### src/rtl/sfifo_pkg.sv
// Shared definitions for the packet FIFO: write-side state encoding and depth helper.
package sfifo_pkg;

  typedef enum logic {
    ACCEPT = 1'b0,
    DROP   = 1'b1
  } wstate_t;

  function automatic int flen(input int lgflen);
    return 1 << lgflen;
  endfunction

endpackage

### src/rtl/sfifo_pkt_mem.sv
// Simple dual-port RAM: one synchronous write port, one asynchronous read port.
module sfifo_pkt_mem #(
  parameter int BW     = 16,
  parameter int LGFLEN = 4
) (
  input  logic              clk,
  input  logic              we,
  input  logic [LGFLEN-1:0] wr_idx,
  input  logic [BW:0]       wr_word,
  input  logic [LGFLEN-1:0] rd_idx,
  output logic [BW:0]       rd_word
);

  logic [BW:0] mem [(1<<LGFLEN)];

  always_ff @(posedge clk) begin
    if (we) mem[wr_idx] <= wr_word;
  end

  assign rd_word = mem[rd_idx];

endmodule

### src/rtl/sfifo_pkt.sv
// Single-clock packet FIFO with atomic commit, abort rollback and overflow drop.
module sfifo_pkt
  import sfifo_pkg::*;
#(
  parameter int BW     = 16,
  parameter int LGFLEN = 4,
  parameter int DCW    = 16
) (
  input  logic              i_clk,
  input  logic              i_reset_n,
  input  logic              i_wr,
  input  logic [BW-1:0]     i_data,
  input  logic              i_last,
  input  logic              i_abort,
  input  logic [LGFLEN:0]   i_af_level,
  input  logic [LGFLEN:0]   i_ae_level,
  output logic              o_full,
  output logic [LGFLEN:0]   o_space,
  output logic              o_almost_full,
  output logic              o_drop,
  output logic [DCW-1:0]    o_drop_count,
  input  logic              i_rd,
  output logic [BW-1:0]     o_data,
  output logic              o_last,
  output logic              o_empty,
  output logic [LGFLEN:0]   o_fill,
  output logic              o_almost_empty
);

  localparam int              FLEN   = flen(LGFLEN);
  localparam logic [LGFLEN:0] FLEN_P = (LGFLEN+1)'(FLEN);

  function automatic logic [DCW-1:0] sat_inc(input logic [DCW-1:0] v);
    return (&v) ? v : v + DCW'(1);
  endfunction

  wstate_t         state, state_nx;
  logic [LGFLEN:0] wr_addr, cm_addr, rd_addr;
  logic [LGFLEN:0] wr_nx, cm_nx, used;
  logic            drop_nx, mem_we, w_rd;
  logic [BW:0]     head;

  // Status decoded from registered pointers only
  assign used           = wr_addr - rd_addr;
  assign o_full         = (used == FLEN_P);
  assign o_space        = FLEN_P - used;
  assign o_almost_full  = (used >= i_af_level);
  assign o_fill         = cm_addr - rd_addr;
  assign o_empty        = (o_fill == '0);
  assign o_almost_empty = (o_fill <= i_ae_level);
  assign w_rd           = i_rd && !o_empty;

  always_comb begin
    state_nx = state;
    wr_nx    = wr_addr;
    cm_nx    = cm_addr;
    drop_nx  = 1'b0;
    mem_we   = 1'b0;
    if (i_abort) begin
      wr_nx    = cm_addr;
      state_nx = ACCEPT;
    end else begin
      case (state)
        ACCEPT: begin
          if (i_wr && !o_full) begin
            mem_we = 1'b1;
            wr_nx  = wr_addr + 1'b1;
            if (i_last) cm_nx = wr_addr + 1'b1;
          end else if (i_wr) begin
            // Overflow: roll back the partial packet and swallow its tail
            wr_nx = cm_addr;
            if (i_last) drop_nx  = 1'b1;
            else        state_nx = DROP;
          end
        end
        DROP: begin
          if (i_wr && i_last) begin
            drop_nx  = 1'b1;
            state_nx = ACCEPT;
          end
        end
        default: state_nx = ACCEPT;
      endcase
    end
  end

  always_ff @(posedge i_clk or negedge i_reset_n) begin
    if (!i_reset_n) begin
      state        <= ACCEPT;
      wr_addr      <= '0;
      cm_addr      <= '0;
      rd_addr      <= '0;
      o_drop       <= 1'b0;
      o_drop_count <= '0;
    end else begin
      state   <= state_nx;
      wr_addr <= wr_nx;
      cm_addr <= cm_nx;
      rd_addr <= rd_addr + {{LGFLEN{1'b0}}, w_rd};
      o_drop  <= drop_nx;
      if (drop_nx) o_drop_count <= sat_inc(o_drop_count);
    end
  end

  sfifo_pkt_mem #(
    .BW     (BW),
    .LGFLEN (LGFLEN)
  ) u_mem (
    .clk     (i_clk),
    .we      (mem_we),
    .wr_idx  (wr_addr[LGFLEN-1:0]),
    .wr_word ({i_last, i_data}),
    .rd_idx  (rd_addr[LGFLEN-1:0]),
    .rd_word (head)
  );

  assign o_data = head[BW-1:0];
  assign o_last = head[BW];

endmodule

### config.mk
export PLATFORM = asap7
export DESIGN_NAME = sfifo_pkt
export DESIGN_NICKNAME = d
export VERILOG_FILES = /design/src/rtl/sfifo_pkg.sv /design/src/rtl/sfifo_pkt_mem.sv /design/src/rtl/sfifo_pkt.sv
export SDC_FILE = /design/constraint.sdc
export NUM_CORES = 1
export LEC_CHECK = 0
export ABC_AREA = 1
export BUFFER_PORTS_ARGS = -buffer_cell BUFx2_ASAP7_75t_R
export CAP_MARGIN = 40
export CORE_UTILIZATION = 25
export CORNER = WC
export CTS_CLUSTER_SIZE = 12
export DETAILED_ROUTE_END_ITERATION = 10
export SLEW_MARGIN = 30
export SYNTH_ARGS = -nofsm -noshare
export SYNTH_HDL_FRONTEND = slang
export SYNTH_HIERARCHICAL = 1
export SYNTH_MINIMUM_KEEP_SIZE = 0
export SYNTH_SLANG_ARGS = --single-unit
export TNS_END_PERCENT = 5
### constraint.sdc
# times in ps, capacitances in fF
create_clock -name i_clk -period 1075 [get_ports i_clk]
set_input_delay 322.5 -clock i_clk [delete_from_list [all_inputs] [get_ports i_clk]]
set_output_delay 322.5 -clock i_clk [all_outputs]
set_load 0.5 [all_outputs]
==> summary.md, run 1 <==
| Metric | Value |
|---|---|
| Worst reg2reg startpoint | wr_addr[1] |
| Ys Warns | 33 |
| CP Capture Type | output pin |
| Fin. Hold Viols | 0 |
| Antenna diodes | 0 |
| Max rail drop VDD | 1.95 mV |
| Critical Path Max Stage Delay | 125 ps |
| Hold depth | 1 |
| CTS tree | done |
| Routed wire length per instance | 2.41 um |
| Ports | 80 |
| Part of the cycle the worst path needs | 96.3% |
| Final setup vio count | 0 |
| Port bufs | 79 |
| Max-slew violation total from the final report | 0 |
| CORE AREA | around 980 sq um |
| Chip width | 33.4 um |
| Clk slew on worst S/H paths | 20 ps |
| Crit path launch type | register |
| Max Clk Rate | 0.966 GHz |
| Dominant cells by area after synthesis | DFFHQNx1, NAND2x1, OAI21x1 |
| CTS Root Cell | BUFx8 |
| Critical Path AT | 712 ps |
| Hpwl dp | between 3000 and 4000 um |
| Final TNS setup | 0 ps |
| Fill cell count | ~4,300 |
| Placed insts | around 2,100 |
| Status | completed |
| M4 usage | around 1.4% |
| GRT Overall Usage | 5.55% |
| Crit-path most repeated cell | FAx1 |
| Post-synthesis async set-or-reset flop share | a little over a tenth |
| RSZ-0062 raised after global routing | false |
| Hold_sp | u_mem/mem[2][4] |
| Number of vias per cell | ~7.0 |
| Layout area overhead | 5.97% |
| Commonest cells post-synth | NAND2x1, DFFHQNx1, OAI21x1 |
| Largest net degree at the start of global routing | between 70 and 80 |
| Die H | roughly 33 um |
| H-tree depth | 1 |
| Worst-Margin Slew | about 210 ps |
| Largest area contributor in the netlist | DFFHQNx1 |
| First-pass GRT wire length | roughly 8000 um |
| PwrDens | 6280 nW/um^2 |
| Global Route M3 Usage | a little under an eighth |
| Mapped Cells | ~1,800 |
| Post-Syn Area | ~250 sq um |
| Crit-path cells | INVx2 > FAx1 > FAx1 > INVx1 > FAx1 > XOR2x2 > XOR2x2 > INVx1 > AO22x1 > OAI22x1 > BUFx2 |
| Sequential cell area fraction in the yosys report | between 30% and 40% |
| Vias in the first global route | 14,200 |
| Post-synth top area share | 32.1% |
| Seq cells post-synth | 305 |
| Busiest grt layer | M2 |
| GR Util M2 | between 10% and 20% |
| Post-Route Skew | about 16 ps |
| CP max-delay cell | DFFASRHQNx1 |
| Reg-to-reg slack, setup | between 200 and 250 ps |
| Worst skew pair latency | roughly 150 ps |
| Final non-filler cell total | 2,125 |
| Pre-CTS setup slack | around 120 ps |
| DRC viols | 0 |
| Count leader, synth | NAND2x1 |
| Num rows | 116 |
| Clock sinks | 305 |
| Hold path endpoint | u_mem/mem[2][4] |
| Pleak | roughly 2.8 uW |
| R2R cell count | 14 |
| CP Class | reg2out |
| Gr ovfl total | 0 |
| First-pass iteration count of the detailed router | 4 |
| Final Net Count | 1,866 |
| Initial Utilization | 25.1% |
| Share of layout cells above drive strength 1 | roughly 23% |
| Setup ws final | approximately 40 ps |
| Post-DRT Antenna Nets | 0 |
| Maximum clock path buffer count | 3 |
| Fin crit period | around 1000 ps |
| Hold Crit Class | reg2reg |
| Critical Path RT | around 750 ps |
| Initial DRC Count | around 240 |
| Synth Flop Type | DFFHQNx1 |
| MaxCap Viol Count | 0 |
| Worst-path maximum fanout | 5 |
| Die area | approximately 1100 sq um |
| Synth unique cells | between 40 and 50 |
| Relative slew slack | around 35% |
| TritonCTS Buffers | 29 |
| Total number of vias | 14,900 |
| FF-to-FF End | u_mem/mem[11][9] |
| # hold bufs at CTS | 0 |
| Syn Area/Cell | 0.138 sq um |
| Final WL | 5130 um |
| GPL Wtd Cong | roughly 0.53 |
[area by class of cell]
class / count / area, sq um / share of cell area, %
Multi-Input combinational cell: 1247 / 133 / 50.8
Tie cell: 33 / 1.44 / 0.552
Clock buffer: 33 / 9.16 / 3.50
Tap cell: 291 / 8.49 / 3.24
Timing Repair Buffer: 135 / 13.4 / 5.12
Sequential cell: 305 / 91.8 / 35.1
Inverter: 79 / 3.89 / 1.49
Clock inverter: 2 / 0.554 / 0.212
[kinds of logic (layout without fill, tap and decap cells)]
logic type | Yosys count | in the layout | synth area share (%)
compound gates | 582 | 582 | 26.8
buf+inv | 232 | 249 | 8.97
fa+ha+maj | 7 | 7 | 0.490
xor+xnor | 33 | 33 | 2.14
flops | 305 | 305 | 37.2
simple gates | 625 | 625 | 24.4
other cells | 1 | 33 | 0.0177
[power breakdown]
| part | leakage [uW] | switching, uW | total [uW] | internal, uW |
|---|---|---|---|---|
| logic | 1.64 | 436 | 794 | 357 |
| clock network | 0.205 | 101 | 245 | 143 |
| registers | 0.956 | 107 | 604 | 496 |
[critical path, delay by kind of cell, from the launching register on]
kind / cells / cell delay (ps)
fa+ha+maj: 3 / 124
compound gates: 2 / 70
buf+inv: 4 / 132
flops: 1 / 125
xor+xnor: 2 / 115
[flip-flops by register name, indices dropped and copies added, names as in the netlist]
signal / count
o_drop: 1
state: 1
cm_addr: 5
o_drop_count: 16
rd_addr: 5
u_mem/mem: 272
wr_addr: 5
[metrics by stage]
stage,hold WS (ps),instance area (sq um),total power (uW),utilization [%]
after floorplan,72.8,248,1290,-
after global placement,75.2,247,1380,25.1
after detailed placement,75.9,249,1400,25.3
after CTS,76.4,259,1640,26.3
after global routing,77.4,262,1710,26.6
final,75.6,262,1640,26.6
[layer usage]
metal,part of all wire (%),vias up,routed length (um)
M2,39,8380,1990
M6,0,0,0
M3,51,574,2630
M1,-,5810,-
M5,2.6,0,131
M7,0,-,0
M4,7.3,113,374
[worst max path at each step]
stage | start | end | slack (ps) | depth (start not counted)
floorplan | wr_addr[1] | o_space[4] | 232 | 7
global placement | rd_addr[0] | o_almost_full | 112 | 12
detailed placement | rd_addr[0] | o_almost_full | 121 | 12
CTS | rd_addr[1] | o_almost_full | 2 | 10
global route | wr_addr[1] | o_almost_full | 2 | 11
finish | wr_addr[1] | o_almost_full | 40 | 11
[layout by cell type, fill, tap and decap left out, types with 17 or more instances in the layout]
master       Yosys  routed
NAND2x1        382     382
DFFHQNx1       272     272
OAI21x1        264     264
AOI21x1        191     191
BUFx2           55     100
NOR2x1          91      91
OA21x2          72      72
INVx1           67      64
AND2x2          55      55
NAND2x2         41      41
AO21x1          40      40
DFFASRHQNx1     33      33
TIEHIx1          1      33
BUFx16f          0      32
XOR2x2          29      29
NAND3x1         17      17
[timing repair]
| item | 4_1_cts | 5_1_grt |
|---|---|---|
| gates cloned | 0 | 0 |
| setup buffers | 1 | 10 |
| endpoints found under the setup margin | 1 | 1 |
| gates resized for setup | 1 | 0 |
No activity file was read; power rests on OpenSTA's default activity.
==> run 2, diff against run 1 <==
CORE_UTILIZATION = 62   (was 25)
PLACE_DENSITY = 0.82   (was unset)
==> run 2 against run 1 <==
Count of clock-buffer cells in the layout rose by 32. Critical path type unchanged. Via count rose by 2.0%. Sequential share of layout area rose by 0.60 points. Clock power fell by 6%. Highest routed layer unchanged. Largest cell class unchanged. First-iteration DRC count rose by 9.4%.
==> summary.md, run 2 (synthesized netlist as in run 1, its figures left out) <==
| Metric | Value |
|---|---|
| Status | completed (unchanged) |
| Layout area overhead | 4.20% (was 5.97%) |
| Placed insts | 1,925 (was 2,071) |
| Total power | 1620 uW (was 1640 uW) |
| TritonCTS Buffers | 38 (was 29) |
| Critical Path RT | 753 ps (about the same) |
| MaxCap Viol Count | 0 (unchanged) |
| Most flops, register | u_mem/mem (unchanged) |
| Most frequent cells in the layout | NAND2x1, DFFHQNx1, OAI21x1, AOI21x1, BUFx2 (unchanged) |
| Clk slew on worst S/H paths | 23 ps (was 20 ps) |
| DRT M2 WL | 1810 um (was 1990 um) |
| Antenna diodes | 0 (unchanged) |
| Setup ws final | 48.7 ps (was 40.0 ps) |
| Pleak | 2.77 uW (was 2.80 uW) |
| Hold Crit Class | reg2reg (unchanged) |
| CP max-delay cell | DFFASRHQNx1 (unchanged) |
| Hpwl dp | 2970 um (was 3400 um) |
| Reg-to-reg slack, setup | 226 ps (was 216 ps) |
| Final Net Count | 1,869 (was 1,866) |
| Fill cell count | 1,971 (was 4,251) |
| Fin crit period | 1026 ps (was 1035 ps) |
| Max reg flops | 272 (unchanged) |
| Crit path launch type | register (unchanged) |
| Detail Route M3 WL | 2340 um (was 2630 um) |
| Port bufs | 79 (unchanged) |
| Worst-path maximum fanout | 5 (unchanged) |
| Final WL | 4680 um (was 5130 um) |
| Ports | 80 (unchanged) |
| # hold bufs at CTS | 0 (unchanged) |
| Vias in the first global route | 14,200 (about the same) |
| Largest net degree at the start of global routing | 50 (was 75) |
| Num rows | 73 (was 116) |
| Total number of vias | 15,200 (was 14,900) |
| Critical Path AT | 704 ps (was 712 ps) |
| Initial DRC Count | 257 (was 235) |
| Initial Utilization | 63.0% (was 25.1%) |
| CP Class | reg2out (unchanged) |
| CP Capture Type | output pin (unchanged) |
| Part of the cycle the worst path needs | 95.5% (was 96.3%) |
| GRT Overall Usage | 11.8% (was 5.55%) |
| Worst-Margin Slew | 215 ps (was 210 ps) |
| Fin. Hold Viols | 0 (unchanged) |
| Biggest regs | u_mem/mem (272), o_drop_count (16) (unchanged) |
| CTS tree | done (unchanged) |
| H-tree depth | 2 (was 1) |
| Crit-path cells | NAND2x1 > FAx1 > FAx1 > INVx1 > FAx1 > XOR2x2 > XOR2x2 > INVx1 > AO22x1 > OAI22x1 > BUFx2 (was INVx2 > FAx1 > FAx1 > INVx1 > FAx1 > XOR2x2 > XOR2x2 > INVx1 > AO22x1 > OAI22x1 > BUFx2) |
| Maximum clock path buffer count | 3 (unchanged) |
| Critical Path Max Stage Delay | 118 ps (was 125 ps) |
| GPL Wtd Cong | 0.569 (was 0.533) |
| Worst skew pair latency | 143 ps (was 145 ps) |
| Max Clk Rate | 0.974 GHz (was 0.966 GHz) |
| RSZ-0062 raised after global routing | false (unchanged) |
| First-pass GRT wire length | 7380 um (was 7920 um) |
| Max rail drop VDD | 2.58 mV (was 1.95 mV) |
| Die H | 22.0 um (was 33.4 um) |
| CTS Root Cell | BUFx4 (was BUFx8) |
| Share of layout cells above drive strength 1 | 23.9% (was 22.7%) |
| Max-slew violation total from the final report | 0 (unchanged) |
| Relative slew slack | 32.7% (was 34.5%) |
| Post-DRT Antenna Nets | 0 (unchanged) |
| M4 routed WL | 438 um (was 374 um) |
| Gr ovfl total | 0 (unchanged) |
| Routed wire length per instance | 2.33 um (was 2.41 um) |
| CORE AREA | 392 sq um (was 983 sq um) |
| First-pass iteration count of the detailed router | 3 (was 4) |
| Final non-filler cell total | 2,007 (was 2,125) |
| Chip width | 22.0 um (was 33.4 um) |
| Number of vias per cell | 7.56 (was 7.00) |
| PwrDens | 6300 nW/um^2 (was 6280 nW/um^2) |
| Clock sinks | 305 (unchanged) |
| Pre-CTS setup slack | 110 ps (was 121 ps) |
| Die area | 482 sq um (was 1120 sq um) |
| Final TNS setup | 0 ps (unchanged) |
| Post-Route Skew | 12.9 ps (was 16.4 ps) |
| DRC viols | 0 (unchanged) |
| Commonest non-fill, non-tap cell in the layout | NAND2x1 (unchanged) |
| Crit-path most repeated cell | FAx1 (unchanged) |
| Final setup vio count | 0 (unchanged) |
[run 2: path summary, 6_finish.rpt]
path / cells after the start / endpoint / start
min in group asynchronous: 1 / o_drop_count[9] / i_reset_n
hold reg to reg: 1 / u_mem/mem[2][11] / u_mem/mem[2][11]
setup / recovery: 11 / o_almost_full / wr_addr[0]
max in group asynchronous: 2 / rd_addr[1] / i_reset_n
hold / removal: 1 / u_mem/mem[2][11] / u_mem/mem[2][11]
setup reg to reg: 15 / u_mem/mem[15][7] / rd_addr[0]
[run 2: cell type report]
| class | instances | area [sq um] | area share (%) |
|---|---|---|---|
| Tie cell | 33 | 1.44 | 0.561 |
| Inverter | 79 | 3.89 | 1.51 |
| Clock inverter | 3 | 0.219 | 0.0850 |
| Sequential cell | 305 | 91.8 | 35.7 |
| Clock buffer | 65 | 9.87 | 3.84 |
| Tap cell | 146 | 4.26 | 1.66 |
| Timing Repair Buffer | 129 | 12.9 | 5.00 |
| Multi-Input combinational cell | 1247 | 133 | 51.6 |
[run 2: per-stage QoR]
stage / hold slack (ps) / utilization, % / cell area [sq um]
final: 75.7 / 65.7 / 257
after global routing: 78.4 / 65.7 / 257
after CTS: 76.6 / 65.2 / 256
after detailed placement: 76.3 / 62.6 / 245
after global placement: 75.5 / 61.9 / 242
after floorplan: 72.8 / - / 248
[run 2: repair_timing]
item / CTS / global route
pin swaps: 1 / 0
endpoints found under the setup margin: 4 / 1
resized for setup: 0 / 1
gates cloned: 0 / 0
setup buffers: 3 / 5
[run 2: critical path, delay by kind of cell, from the launching register on]
family                     cells  cell delay, ps
adders and majority gates      3             123
DFF                            1             118
xor gates and xnor gates       2             117
buffers and inverters          3              90
AOI/OAI and AO/OA              2              71
and+or+nand+nor                1              42
[run 2: metal layers]
layer	global-route usage, %	vias up	part of all wire, %
M6	0	0	0
M1	-	5839	-
M4	2.84	87	9.4
M5	1.93	0	2.0
M2	28.2	8513	39
M3	24.4	731	50
M7	0	-	0
[run 2: where the power goes]
part / internal (uW) / switching, uW / total (uW)
logic: 359 / 427 / 788
clock network: 134 / 96.1 / 230
registers: 494 / 108 / 603
==> run 3, diff against run 2 <==
CORE_UTILIZATION = 34   (was 62)
PLACE_DENSITY = unset   (was 0.82)
==> run 3 against run 2 <==
Sequential power hardly changed. Register-to-register slack lost 54 ps. Hold slack improved by 0.054 ps.
==> summary.md, run 3 (synthesized netlist as in run 1, its figures left out) <==
| Metric | Value |
|---|---|
| Final TNS setup | 0 ps (unchanged) |
| GRT Overall Usage | 7.35% (was 11.8%) |
| Final Net Count | 1,859 (was 1,869) |
| Crit-path cells | INVx2 > FAx1 > FAx1 > INVx1 > FAx1 > XOR2x2 > XOR2x2 > INVx1 > AO22x1 > OAI22x1 > BUFx2 (was NAND2x1 > FAx1 > FAx1 > INVx1 > FAx1 > XOR2x2 > XOR2x2 > INVx1 > AO22x1 > OAI22x1 > BUFx2) |
| Hpwl dp | 3240 um (was 2970 um) |
| Ports | 80 (unchanged) |
| Routed wire length per instance | 2.48 um (was 2.33 um) |
| DRC viols | 0 (unchanged) |
| Post-DRT Antenna Nets | 0 (unchanged) |
| Fin crit period | 1031 ps (was 1026 ps) |
| Largest net degree at the start of global routing | 71 (was 50) |
| Num rows | 99 (was 73) |
| CORE AREA | 719 sq um (was 392 sq um) |
| Total number of vias | 15,000 (was 15,200) |
| Critical Path RT | 753 ps (about the same) |
| Max reg flops | 272 (unchanged) |
| H-tree depth | 1 (was 2) |
| Most frequent cells in the layout | NAND2x1, DFFHQNx1, OAI21x1, AOI21x1, BUFx2 (unchanged) |
| Commonest non-fill, non-tap cell in the layout | NAND2x1 (unchanged) |
| Critical Path Max Stage Delay | 125 ps (was 118 ps) |
| Setup ws final | 44.2 ps (was 48.7 ps) |
| Biggest regs | u_mem/mem (272), o_drop_count (16) (unchanged) |
| CP Capture Type | output pin (unchanged) |
| Fill cell count | 3,302 (was 1,971) |
| Initial Utilization | 34.3% (was 63.0%) |
| Post-Route Skew | 15.7 ps (was 12.9 ps) |
| Die H | 28.9 um (was 22.0 um) |
| Max Clk Rate | 0.970 GHz (was 0.974 GHz) |
| Clock sinks | 305 (unchanged) |
| Relative slew slack | 35.2% (was 32.7%) |
| Pre-CTS setup slack | 107 ps (was 110 ps) |
| Worst-path maximum fanout | 5 (unchanged) |
| CP Class | reg2out (unchanged) |
| Sequential Power Share | 37.3% (was 37.2%) |
| Clk pwr share | 14.8% (was 14.2%) |
| Max-slew violation total from the final report | 0 (unchanged) |
| Final WL | 5130 um (was 4680 um) |
| First-pass GRT wire length | 7820 um (was 7380 um) |
| RSZ-0062 raised after global routing | false (unchanged) |
| Critical Path AT | 708 ps (was 704 ps) |
| MaxCap Viol Count | 0 (unchanged) |
| TritonCTS Buffers | 29 (was 38) |
| Switching power | 632 uW (was 631 uW) |
| Vias in the first global route | 14,000 (was 14,200) |
| First-pass iteration count of the detailed router | 3 (unchanged) |
| Status | completed (unchanged) |
| Port bufs | 79 (unchanged) |
| Switching part of the total | 39.0% (was 38.9%) |
| Gr ovfl total | 0 (unchanged) |
| PwrDens | 6260 nW/um^2 (was 6300 nW/um^2) |
| Comb pwr share | 48.0% (was 48.6%) |
| Hold Crit Class | reg2reg (unchanged) |
| Pint | 986 uW (was 987 uW) |
| Max rail drop VDD | 2.24 mV (was 2.58 mV) |
| Hold depth | 1 (unchanged) |
| Number of vias per cell | 7.21 (was 7.56) |
| CP max-delay cell | DFFASRHQNx1 (unchanged) |
| Delay-heaviest family, CP | buffers and inverters (was adder cells) |
| Clk slew on worst S/H paths | 19 ps (was 23 ps) |
| Chip width | 28.9 um (was 22.0 um) |
| CTS Root Cell | BUFx8 (was BUFx4) |
| Worst path bufs/invs | 4 (was 3) |
| GPL Wtd Cong | 0.532 (was 0.569) |
| Most flops, register | u_mem/mem (unchanged) |
| Share of layout cells above drive strength 1 | 22.4% (was 23.9%) |
| Fin. Hold Viols | 0 (unchanged) |
| Antenna diodes | 0 (unchanged) |
| Worst-Margin Slew | 207 ps (was 215 ps) |
| Part of the cycle the worst path needs | 95.9% (was 95.5%) |
| Total stage count of the critical path | 11 (unchanged) |
| Crit path launch type | register (unchanged) |
| Initial DRC Count | 245 (was 257) |
| Worst skew pair latency | 139 ps (was 143 ps) |
| # hold bufs at CTS | 0 (unchanged) |
| Crit-path most repeated cell | FAx1 (unchanged) |
| Final setup vio count | 0 (unchanged) |
| Pleak | 2.76 uW (was 2.77 uW) |
| Layout area overhead | 4.82% (was 4.20%) |
| R2R cell count | 16 (was 15) |
| Die area | 838 sq um (was 482 sq um) |
| Maximum clock path buffer count | 3 (unchanged) |
| CTS tree | done (unchanged) |
==> run 3: changes by cell type in the layout (fill, tap and decap cells not counted), sizes merged <==
| cell | before | now |
|---|---|---|
| BUF | 194 | 161 |
| INV | 82 | 80 |
==> run 3: routing by layer <==
metal  vias to the layer above  part of all wire (%)  GRT usage [%]  wire length (um)
M7                           -                     0              0                 0
M4                          98                   7.5           2.13               387
M3                         515                    48           14.7              2450
M6                           0                     0              0                 0
M1                        5794                     -              -                 -
M2                        8551                    43           17.9              2190
M5                           2                   2.1          0.990               110
==> run 3: what timing repair did <==
item	4_1_cts	5_1_grt
endpoints found under the setup margin	19	12
resized for setup	5	1
setup buffers	2	5
pin swaps	1	0
gates cloned	0	0
==> run 3: final cells by class <==
type | instances | area [sq um] | area share [%]
multi-input combinational | 1247 | 133 | 51.3
sequential | 305 | 91.8 | 35.5
timing repair buffer | 128 | 12.2 | 4.72
clock buffer | 33 | 9.16 | 3.54
tap | 248 | 7.23 | 2.80
inverter | 79 | 3.92 | 1.52
tie | 33 | 1.44 | 0.558
clock inverter | 1 | 0.117 | 0.0451
==> run 3: path summary, 6_finish.rpt <==
path	slack (ps)	from	endpoint
worst max-delay path	44	wr_addr[1]	o_almost_full
worst min-delay path	76	u_mem/mem[10][15]	u_mem/mem[10][15]
worst max register to register	173	rd_addr[0]	u_mem/mem[5][8]
worst min register to register	76	u_mem/mem[10][15]	u_mem/mem[10][15]
max in group asynchronous	754	i_reset_n	rd_addr[4]
min in group asynchronous	189	i_reset_n	o_drop_count[5]
==> run 3: through the flow <==
| step | utilization [%] | instances | hold slack [ps] | area, sq um | total power [uW] |
|---|---|---|---|---|---|
| CTS | 35.8 | 2065 | 76.5 | 257 | 1630 |
| floorplan | - | 1817 | 72.8 | 248 | 1290 |
| global route | 36.0 | 2074 | 77.2 | 259 | 1690 |
| detailed placement | 34.5 | 2029 | 76.0 | 248 | 1390 |
| global placement | 34.2 | 2017 | 74.9 | 246 | 1380 |
| finish | 36.0 | 2074 | 75.7 | 259 | 1620 |
==> run 3: power groups by stage <==
stage	Sequential, uW	Combinational (uW)	Clock [uW]
4_1_cts	607	779	243
5_1_grt	613	826	251
6_report	604	778	239
3_3_place_gp	613	765	0
2_1_floorplan	597	689	0
3_5_place_dp	615	773	0
